### src/rtl/tpu_mm_ctrl_if.sv
// Handshake and TPU bus bundle for the matmul job controller.
// The controller connects through the slave modport; whoever drives jobs
// and emulates the TPU bus connects through the master modport.
interface tpu_mm_ctrl_if #(
  parameter int DATAW = 64,
  parameter int ADDRW = 16
);
  // job control
  logic             start;
  logic             clr_c;
  logic             busy;
  logic             done;
  // operand stream (A rows then B rows)
  logic             in_valid;
  logic [DATAW-1:0] in_data;
  logic             in_ready;
  // result stream (C words)
  logic             out_valid;
  logic [DATAW-1:0] out_data;
  logic             out_ready;
  // TPU register bus
  logic [ADDRW-1:0] tpu_addr;
  logic             tpu_r_w;
  logic [DATAW-1:0] tpu_wdata;
  logic [DATAW-1:0] tpu_rdata;

  modport master (
    output start, clr_c, in_valid, in_data, out_ready, tpu_rdata,
    input  busy, done, in_ready, out_valid, out_data, tpu_addr, tpu_r_w, tpu_wdata
  );

  modport slave (
    input  start, clr_c, in_valid, in_data, out_ready, tpu_rdata,
    output busy, done, in_ready, out_valid, out_data, tpu_addr, tpu_r_w, tpu_wdata
  );
endinterface

### src/rtl/tpu_mm_ctrl.sv
// Matmul job sequencer for a DIMxDIM systolic TPU.
// Streams A and B rows onto the TPU bus, optionally zeroes C, kicks the
// multiply, waits a fixed latency, then reads C back into an output stream
// with valid/ready flow control.
module tpu_mm_ctrl #(
  parameter int DIM       = 8,
  parameter int DATAW     = 64,
  parameter int ADDRW     = 16,
  parameter int MM_CYCLES = 32
) (
  input  logic          clk,
  input  logic          rst,
  tpu_mm_ctrl_if.slave  bus
);

  // Word counter spans 0..2*DIM-1 (C has two half-words per row);
  // the same counter indexes A/B rows, which only go to DIM-1.
  localparam int CW = $clog2(2 * DIM + 1);
  localparam int WW = $clog2(MM_CYCLES + 1);

  localparam logic [ADDRW-1:0] A_BASE = ADDRW'(12'h100);
  localparam logic [ADDRW-1:0] B_ADDR = ADDRW'(12'h200);
  localparam logic [ADDRW-1:0] C_BASE = ADDRW'(12'h300);
  localparam logic [ADDRW-1:0] MM_CMD = ADDRW'(12'h400);

  typedef enum logic [2:0] {
    IDLE,
    LOAD_A,
    LOAD_B,
    CLR_C,
    MM_ISSUE,
    MM_WAIT,
    READ_C,
    FIN
  } state_t;

  state_t           state_q;
  logic [CW-1:0]    cnt_q;
  logic [WW-1:0]    wait_q;
  logic             clr_q;
  logic             out_valid_q;
  logic [DATAW-1:0] out_data_q;

  logic             loading;
  logic             rd_en;
  logic             last_row;
  logic             last_word;
  logic             last_wait;
  logic [ADDRW-1:0] word_off;

  assign loading   = (state_q == LOAD_A) || (state_q == LOAD_B);
  // A C read may only be launched when the output register is free or
  // being drained this cycle, so a stalled word is never overwritten.
  assign rd_en     = (state_q == READ_C) && (!out_valid_q || bus.out_ready);
  assign last_row  = (cnt_q == CW'(DIM - 1));
  assign last_word = (cnt_q == CW'(2 * DIM - 1));
  assign last_wait = (wait_q == WW'(MM_CYCLES - 1));
  // Row stride 8 for A; for C, word k = {row, half} so k<<3 equals
  // (row<<4)|(half<<3).
  assign word_off  = ADDRW'(cnt_q) << 3;

  assign bus.busy      = (state_q != IDLE);
  assign bus.in_ready  = loading;
  assign bus.out_valid = out_valid_q;
  assign bus.out_data  = out_data_q;
  // FIN holds the final word; done marks its acceptance.
  assign bus.done      = (state_q == FIN) && out_valid_q && bus.out_ready;

  // TPU bus decode: idle (all zero) unless the current state issues an access.
  always_comb begin
    bus.tpu_addr  = '0;
    bus.tpu_r_w   = 1'b0;
    bus.tpu_wdata = '0;
    case (state_q)
      LOAD_A: begin
        if (bus.in_valid) begin
          bus.tpu_addr  = A_BASE | word_off;
          bus.tpu_r_w   = 1'b1;
          bus.tpu_wdata = bus.in_data;
        end
      end
      LOAD_B: begin
        if (bus.in_valid) begin
          bus.tpu_addr  = B_ADDR;
          bus.tpu_r_w   = 1'b1;
          bus.tpu_wdata = bus.in_data;
        end
      end
      CLR_C: begin
        bus.tpu_addr = C_BASE | word_off;
        bus.tpu_r_w  = 1'b1;
      end
      MM_ISSUE: begin
        bus.tpu_addr = MM_CMD;
      end
      READ_C: begin
        if (rd_en) begin
          bus.tpu_addr = C_BASE | word_off;
        end
      end
      default: ;
    endcase
  end

  // Job FSM with its counters and the registered output word.
  always_ff @(posedge clk or posedge rst) begin
    if (rst) begin
      state_q     <= IDLE;
      cnt_q       <= '0;
      wait_q      <= '0;
      clr_q       <= 1'b0;
      out_valid_q <= 1'b0;
      out_data_q  <= '0;
    end else begin
      case (state_q)
        IDLE: begin
          if (bus.start) begin
            clr_q   <= bus.clr_c;
            cnt_q   <= '0;
            state_q <= LOAD_A;
          end
        end
        LOAD_A: begin
          if (bus.in_valid) begin
            if (last_row) begin
              cnt_q   <= '0;
              state_q <= LOAD_B;
            end else begin
              cnt_q <= cnt_q + 1'b1;
            end
          end
        end
        LOAD_B: begin
          if (bus.in_valid) begin
            if (last_row) begin
              cnt_q   <= '0;
              state_q <= clr_q ? CLR_C : MM_ISSUE;
            end else begin
              cnt_q <= cnt_q + 1'b1;
            end
          end
        end
        CLR_C: begin
          if (last_word) begin
            cnt_q   <= '0;
            state_q <= MM_ISSUE;
          end else begin
            cnt_q <= cnt_q + 1'b1;
          end
        end
        MM_ISSUE: begin
          wait_q  <= '0;
          state_q <= MM_WAIT;
        end
        MM_WAIT: begin
          if (last_wait) begin
            wait_q  <= '0;
            state_q <= READ_C;
          end else begin
            wait_q <= wait_q + 1'b1;
          end
        end
        READ_C: begin
          if (rd_en) begin
            out_data_q  <= bus.tpu_rdata;
            out_valid_q <= 1'b1;
            if (last_word) begin
              cnt_q   <= '0;
              state_q <= FIN;
            end else begin
              cnt_q <= cnt_q + 1'b1;
            end
          end
        end
        FIN: begin
          if (bus.out_ready) begin
            out_valid_q <= 1'b0;
            state_q     <= IDLE;
          end
        end
        default: state_q <= IDLE;
      endcase
    end
  end

endmodule

### src/flat_wrapper.sv
// flat-port wrapper written by rule: the top's interface ports become plain ports
module tpu_mm_ctrl_flat 
#(
  parameter int DIM       = 8,
  parameter int DATAW     = 64,
  parameter int ADDRW     = 16,
  parameter int MM_CYCLES = 32
)
  (clk, rst, bus_start, bus_clr_c, bus_in_valid, bus_in_data, bus_out_ready, bus_tpu_rdata, bus_busy, bus_done, bus_in_ready, bus_out_valid, bus_out_data, bus_tpu_addr, bus_tpu_r_w, bus_tpu_wdata);
  tpu_mm_ctrl_if #(.DATAW(DATAW), .ADDRW(ADDRW)) bus_i ();
  input  logic clk;
  input  logic rst;
  input wire logic [$bits(bus_i.start)-1:0] bus_start;
  input wire logic [$bits(bus_i.clr_c)-1:0] bus_clr_c;
  input wire logic [$bits(bus_i.in_valid)-1:0] bus_in_valid;
  input wire logic [$bits(bus_i.in_data)-1:0] bus_in_data;
  input wire logic [$bits(bus_i.out_ready)-1:0] bus_out_ready;
  input wire logic [$bits(bus_i.tpu_rdata)-1:0] bus_tpu_rdata;
  output wire logic [$bits(bus_i.busy)-1:0] bus_busy;
  output wire logic [$bits(bus_i.done)-1:0] bus_done;
  output wire logic [$bits(bus_i.in_ready)-1:0] bus_in_ready;
  output wire logic [$bits(bus_i.out_valid)-1:0] bus_out_valid;
  output wire logic [$bits(bus_i.out_data)-1:0] bus_out_data;
  output wire logic [$bits(bus_i.tpu_addr)-1:0] bus_tpu_addr;
  output wire logic [$bits(bus_i.tpu_r_w)-1:0] bus_tpu_r_w;
  output wire logic [$bits(bus_i.tpu_wdata)-1:0] bus_tpu_wdata;
  assign bus_i.start = bus_start;
  assign bus_i.clr_c = bus_clr_c;
  assign bus_i.in_valid = bus_in_valid;
  assign bus_i.in_data = bus_in_data;
  assign bus_i.out_ready = bus_out_ready;
  assign bus_i.tpu_rdata = bus_tpu_rdata;
  assign bus_busy = bus_i.busy;
  assign bus_done = bus_i.done;
  assign bus_in_ready = bus_i.in_ready;
  assign bus_out_valid = bus_i.out_valid;
  assign bus_out_data = bus_i.out_data;
  assign bus_tpu_addr = bus_i.tpu_addr;
  assign bus_tpu_r_w = bus_i.tpu_r_w;
  assign bus_tpu_wdata = bus_i.tpu_wdata;
  tpu_mm_ctrl #(.DIM(DIM), .DATAW(DATAW), .ADDRW(ADDRW), .MM_CYCLES(MM_CYCLES)) u_core (.clk(clk), .rst(rst), .bus(bus_i));
endmodule
### config.mk
export PLATFORM = ihp-sg13g2
export DESIGN_NAME = tpu_mm_ctrl_flat
export DESIGN_NICKNAME = d
export VERILOG_FILES = /design/src/rtl/tpu_mm_ctrl_if.sv /design/src/rtl/tpu_mm_ctrl.sv /design/src/flat_wrapper.sv
export SDC_FILE = /design/constraint.sdc
export NUM_CORES = 1
export LEC_CHECK = 0
export ABC_CLOCK_PERIOD_IN_PS = 2600
export BUFFER_PORTS_ARGS = -buffer_cell sg13g2_buf_2
export CORE_MARGIN = 20
export CORE_UTILIZATION = 44
export DETAILED_ROUTE_END_ITERATION = 16
export PLACE_DENSITY = 0.9
export SLEW_MARGIN = 25
export SYNTH_ARGS = -nofsm -noshare
export SYNTH_HDL_FRONTEND = slang
export SYNTH_SLANG_ARGS = --single-unit
### constraint.sdc
create_clock -name clk -period 2.6 [get_ports clk]
set_input_delay 0.39 -clock clk [delete_from_list [all_inputs] [get_ports clk]]
set_output_delay 0.39 -clock clk [all_outputs]
set_load 0.01 [all_outputs]
==> impl_metrics.json, run 1 <==
{
  "clkLatencyLatePin_ps": 330,
  "synth_compound_area_share_pct": 5.47,
  "setup_viol": 0,
  "yosysMostFrequentCell": "dfrbpq_1",
  "clock_sink_count": 80,
  "netlist_instances": 357,
  "io_pins": 283,
  "first_pass_iters": 4,
  "overflow": 0,
  "ys_types": 30,
  "drv_slew": 0,
  "use_metal4_pct": 0.337,
  "synth-xor-area-share_pct": 0.409,
  "relSlewSlack_pct": 84.6,
  "wl_um": 21700,
  "yosys-mux-area-fraction_pct": 16.9,
  "cts_tree": "built",
  "diodes": 0,
  "drc": 0,
  "yosys_most_used_dff": "dfrbpq_1",
  "die_w_um": 167,
  "synth_area_leader_cell": "dfrbpq_1",
  "regToRegStartpoint": "u_core.state_q[2]",
  "p_clk_share_pct": 14.3,
  "finalCriticalPeriod_ps": 1920,
  "drv_fanout": 1,
  "htree_levels": 4,
  "die_area_um2": 27900,
  "track_usage_pct": 10.2,
  "skew_ps": 6.78,
  "avgSynthCellArea_um2": 19.9,
  "grt_pass1_vias": 3848,
  "netSwitchingPower_mw": 1.44,
  "post-route-period-util_pct": 73.7,
  "worst_slew_pin_slew_ps": 385,
  "arrival_ps": 1530,
  "maxCapViolations": 0,
  "power_mw": 5.37,
  "syn-cell-area_um2": 7100,
  "crit_required_ps": 2210,
  "violations": "fanout limit",
  "ys_ff_latch": 80,
  "cts_made_buffers": 17,
  "cp-endpoint": "bus_tpu_wdata[28]",
  "first_iter_violations": 170,
  "status": "finished with violations",
  "power_leakage_nw": 416,
  "dieHeight_um": 167,
  "reg2reg_depth": 6,
  "gp_congestion": 0.592,
  "gr-usage-metal2_pct": 26.5,
  "busiest_layer": "Metal2",
  "worst-setup-path-type": "flop to primary output",
  "fmax_mhz": 522,
  "dp.cells": 650,
  "hold_viol": 0,
  "tapCellCount": 0,
  "synth_sequential_area_ratio_pct": 55.2,
  "postCtsHoldBufs": 0,
  "clk_path_buf_depth": 2,
  "critPathLaunch": "u_core.state_q[1]",
  "cp_max_fo": 8,
  "yosys-top-cells-count": "dfrbpq_1 (80), and2_1 (66), mux2_1 (66)",
  "cts_setup_buffers": 0,
  "intPower_mw": 3.93,
  "yosysTopAreaCellShare_pct": 55.2,
  "hold_ws_ps": 245,
  "final_cells": 667,
  "grt_max_degree": 17,
  "area_growth_pct": 40.9,
  "start_util_pct": 46.3,
  "hpwl_um": 18500,
  "ir_drop_mv": 8.31,
  "ys_warn_count": 1,
  "setup_tns_ps": 0,
  "numPortBuffers": 274,
  "postCtsResizedCells": 0,
  "fin_nets": 803,
  "vias": 3722,
  "synth_area_leaders": "dfrbpq_1 (55%), mux2_1 (17%), and2_1 (8.4%)",
  "vias_per_cell": 5.58,
  "antenna_found_initial": 0,
  "grt_pass1_wl_um": 31500,
  "antenna_left": 0,
  "comb_power_share_pct": 36.4,
  "drive_above_1_share_pct": 44.1,
  "worst_setup_path_start_kind": "flop",
  "rsz0062_at_grt": "false",
  "reg2reg_slack_ps": 1030,
  "core_um2": 15300,
  "grt_use_metal3_pct": 15.3,
  "r2r-end": "u_core.bus.out_data[11]",
  "cts_root_buf": "buf_4",
  "power_per_cell_area_nw_per_um2": 537,
  "power_frac_seq_pct": 49.4,
  "fp-row-count": 32,
  "path_clk_slew_ps": 40,
  "wl_per_cell_um": 32.6,
  "hp-class": "input port to flop",
  "yosys.area_share.simple_pct": 16.7,
  "switching_share_pct": 26.8,
  "synth_comb_area_leader": "multiplexers",
  "end_kind": "primary output"
}
## layout by cell type, fill, tap and decap left out
cell,n
a21o_1,5
a21oi_1,9
a221oi_1,1
a22oi_1,1
and2_1,66
and4_1,1
buf_1,39
buf_2,275
buf_4,2
buf_8,16
dfrbpq_1,80
inv_1,9
mux2_1,66
nand2_1,12
nand2b_1,1
nand3_1,4
nand3b_1,3
nand4_1,4
nor2_1,9
nor2b_1,15
nor3_1,9
nor3_2,1
nor4_1,1
o21ai_1,24
or2_1,2
or3_1,1
or4_1,1
tielo,8
xnor2_1,1
xor2_1,1
## per-layer routing
| metal | share of wire (%) | up-vias | routed length [µm] |
|---|---|---|---|
| Metal1 | - | 1880 | - |
| Metal2 | 55 | 1753 | 12000 |
| Metal3 | 42 | 85 | 9100 |
| Metal4 | 2.5 | 4 | 548 |
| Metal5 | 0.51 | - | 111 |
## registers in the layout (all words and copies together) (netlist names)
register and count:
u_core.clr_q 1, u_core.cnt_q 5, u_core.state_q 3, u_core.bus.out_data 64, u_core.wait_q 6, u_core.bus.out_valid 1
## final cells by class
| type | count | area [µm²] |
|---|---|---|
| multi-input combinational | 238 | 2800 |
| sequential | 80 | 3920 |
| clock buffer | 17 | 392 |
| fill | 725 | 5320 |
| timing repair buffer | 315 | 2790 |
| tie | 8 | 58.1 |
| inverter | 9 | 49.0 |
## worst min path at each step
stage,cells past startpoint,startpoint,end
final,2,bus_tpu_rdata[5],u_core.bus.out_data[5]
after global routing,2,bus_tpu_rdata[5],u_core.bus.out_data[5]
after CTS,2,bus_tpu_rdata[8],u_core.bus.out_data[8]
after detailed placement,1,u_core.wait_q[5],u_core.wait_q[5]
after global placement,1,u_core.wait_q[5],u_core.wait_q[5]
after floorplan,1,u_core.wait_q[5],u_core.wait_q[5]
## metrics by stage
step	cell area [µm²]	utilization (%)	setup WS [ps]
floorplan	7150	-	614
global placement	9620	62.7	914
detailed placement	9620	62.7	807
CTS	10000	65.3	685
global route	10000	65.3	552
finish	10000	65.3	684
## kinds of logic after synthesis
| kind of cell | after synthesis |
|---|---|
| flops | 80 |
| mux | 66 |
| simple gates | 130 |
| xor+xnor | 2 |
| other cells | 1 |
| compound gates | 40 |
| buf+inv | 38 |
## power groups by stage
stage / clock network (mW) / logic, mW / registers (mW)
2_1_floorplan: 0 / 1.10 / 2.73
3_3_place_gp: 0 / 1.89 / 2.64
3_5_place_dp: 0 / 1.94 / 2.66
4_1_cts: 0.778 / 1.96 / 2.66
5_1_grt: 0.826 / 2.10 / 2.70
6_report: 0.766 / 1.95 / 2.65
## critical path, stage by stage (launching register included)
cell and delay [ps]:
dfrbpq_1 190, xnor2_1 120, nor3_1 270, buf_1 210, buf_1 170, and2_1 140, buf_2 100
(Power assumes the default switching activity.)
==> run 2, diff against run 1 <==
Settings changed: ABC_CLOCK_PERIOD_IN_PS 2600 to 1600, CORE_UTILIZATION 44 to 40, PLACE_DENSITY 0.9 to 0.86.
Clock period 2.6 ns to 1.6 ns, I/O delays scaled along.
==> impl_metrics.json, run 2 (synthesized netlist as in run 1, its figures left out) <==
{
  "status": "finished with violations",
  "violations": "fanout limit",
  "largest_reg_flops": 64,
  "overflow": 0,
  "hp-class": "input port to flop",
  "io_pins": 283,
  "comb_power_share_pct": 37.3,
  "worst_setup_path_start_kind": "flop",
  "fp-row-count": 34,
  "place_ws_ps": 123,
  "layout_common_cells": "buf_2 (279), dfrbpq_1 (78), and2_1 (66), mux2_1 (66), buf_1 (41)",
  "relSlewSlack_pct": 86.5,
  "first_pass_iters": 4,
  "final_cells": 681,
  "post-route-period-util_pct": 95.1,
  "arrival_ps": 1280,
  "hold_viol": 0,
  "clock_sink_count": 80,
  "die_w_um": 173,
  "final_common_cell": "buf_2",
  "cts_made_buffers": 17,
  "tapCellCount": 0,
  "postCtsHoldBufs": 0,
  "vias": 3789,
  "p_clk_share_pct": 14.0,
  "netSwitchingPower_mw": 2.35,
  "start_util_pct": 41.6,
  "design_area_um2": 10300,
  "worst_slew_pin_slew_ps": 337,
  "ir_drop_mv": 6.65,
  "skew_ps": 2.14,
  "grt_pass1_vias": 3926,
  "cts_tree": "built",
  "dp.cells": 659,
  "clkLatencyLatePin_ps": 330,
  "crit_required_ps": 1360,
  "wl_um": 21700,
  "grt_max_degree": 17,
  "area_growth_pct": 44.9,
  "diodes": 0,
  "power_leakage_nw": 510,
  "intPower_mw": 6.53,
  "first_iter_violations": 161,
  "core_um2": 17100,
  "fmax_mhz": 658,
  "finalCriticalPeriod_ps": 1520,
  "clk_path_buf_depth": 2,
  "drv_fanout": 1,
  "setup_ws_ps": 79.1,
  "rsz0062_at_grt": "true",
  "gp_congestion": 0.618,
  "vias_per_cell": 5.56,
  "power_per_cell_area_nw_per_um2": 863,
  "fill_cells": 879,
  "place_area_um2": 9740,
  "track_usage_pct": 9.47,
  "htree_levels": 4,
  "grt_pass1_wl_um": 31200,
  "crit_buf_inv": 5,
  "drive_above_1_share_pct": 45.8,
  "cts_root_buf": "buf_4",
  "fin_nets": 817,
  "antenna_left": 0,
  "wl_per_cell_um": 31.8,
  "end_kind": "primary output",
  "crit_chain": "xnor2_1, nor3_2, buf_8, buf_16, buf_8, buf_16, and2_1, buf_2",
  "crit_family": "buffers and inverters",
  "numPortBuffers": 274,
  "hold_ws_ps": 99.4,
  "antenna_found_initial": 0,
  "cp_max_fo": 8,
  "drv_slew": 0,
  "power_frac_seq_pct": 48.7,
  "maxCapViolations": 0,
  "setup_viol": 0,
  "switching_share_pct": 26.5,
  "critPathMaxStageDelay_ps": 190,
  "hpwl_um": 18700,
  "path_clk_slew_ps": 30,
  "dieHeight_um": 173,
  "slowest_stage": "dfrbpq_2",
  "worst-setup-path-type": "flop to primary output",
  "die_area_um2": 30000,
  "drc": 0
}
-- run 2: worst reg2reg max path, delay by kind of cell, from the launching register on --
family | cells | stage delay, ps
flops | 1 | 280
simple gates | 2 | 290
mux | 1 | 220
buf+inv | 3 | 470
-- run 2: timing repair --
action,CTS,global route
pin swaps,0,5
endpoints found under the setup margin,32,44
resized for setup,8,12
setup buffers,0,5
-- run 2: path summary, 6_finish.rpt --
check,cells past startpoint,slack [ps],end,start
setup reg to reg,6,220,u_core.bus.out_data[19],u_core.state_q[2]
max in group asynchronous,4,880,u_core.state_q[1],rst
min in group asynchronous,2,180,u_core.bus.out_data[42],rst
setup / recovery,8,80,bus_tpu_wdata[61],u_core.state_q[0]
hold reg to reg,1,300,u_core.wait_q[5],u_core.wait_q[5]
hold / removal,2,100,u_core.bus.out_data[35],bus_tpu_rdata[35]
-- run 2: power by group through the flow --
stage                     sequential, mW  clock [mW]  combinational, mW
final                               4.32        1.25               3.31
after floorplan                     4.44           0               1.79
after detailed placement            4.35           0               3.24
after global routing                4.40        1.35               3.57
after CTS                           4.32        1.27               3.29
after global placement              4.30           0               3.16
-- run 2: through the flow --
stage               setup TNS (ps)  util, %  total power, mW
floorplan                        0        -             6.22
global placement                 0     57.0             7.46
detailed placement               0     57.0             7.58
CTS                              0     59.6             8.88
global route                 -32.1     60.2             9.31
finish                           0     60.2             8.88
-- run 2: metal layers --
layer,up-vias,GRT usage [%],wire (µm)
Metal4,6,0.494,587
Metal5,-,0.127,86
Metal3,84,13.3,8440
Metal1,1911,-,-
Metal2,1788,25.6,12600
-- run 2: area by class of cell --
type / count / area (µm²) / share of cell area, %
Clock buffer: 17 / 392 / 3.81
Timing Repair Buffer: 329 / 3060 / 29.7
Inverter: 9 / 50.8 / 0.494
Tie cell: 8 / 58.1 / 0.564
Multi-Input combinational cell: 238 / 2810 / 27.3
Sequential cell: 80 / 3920 / 38.1
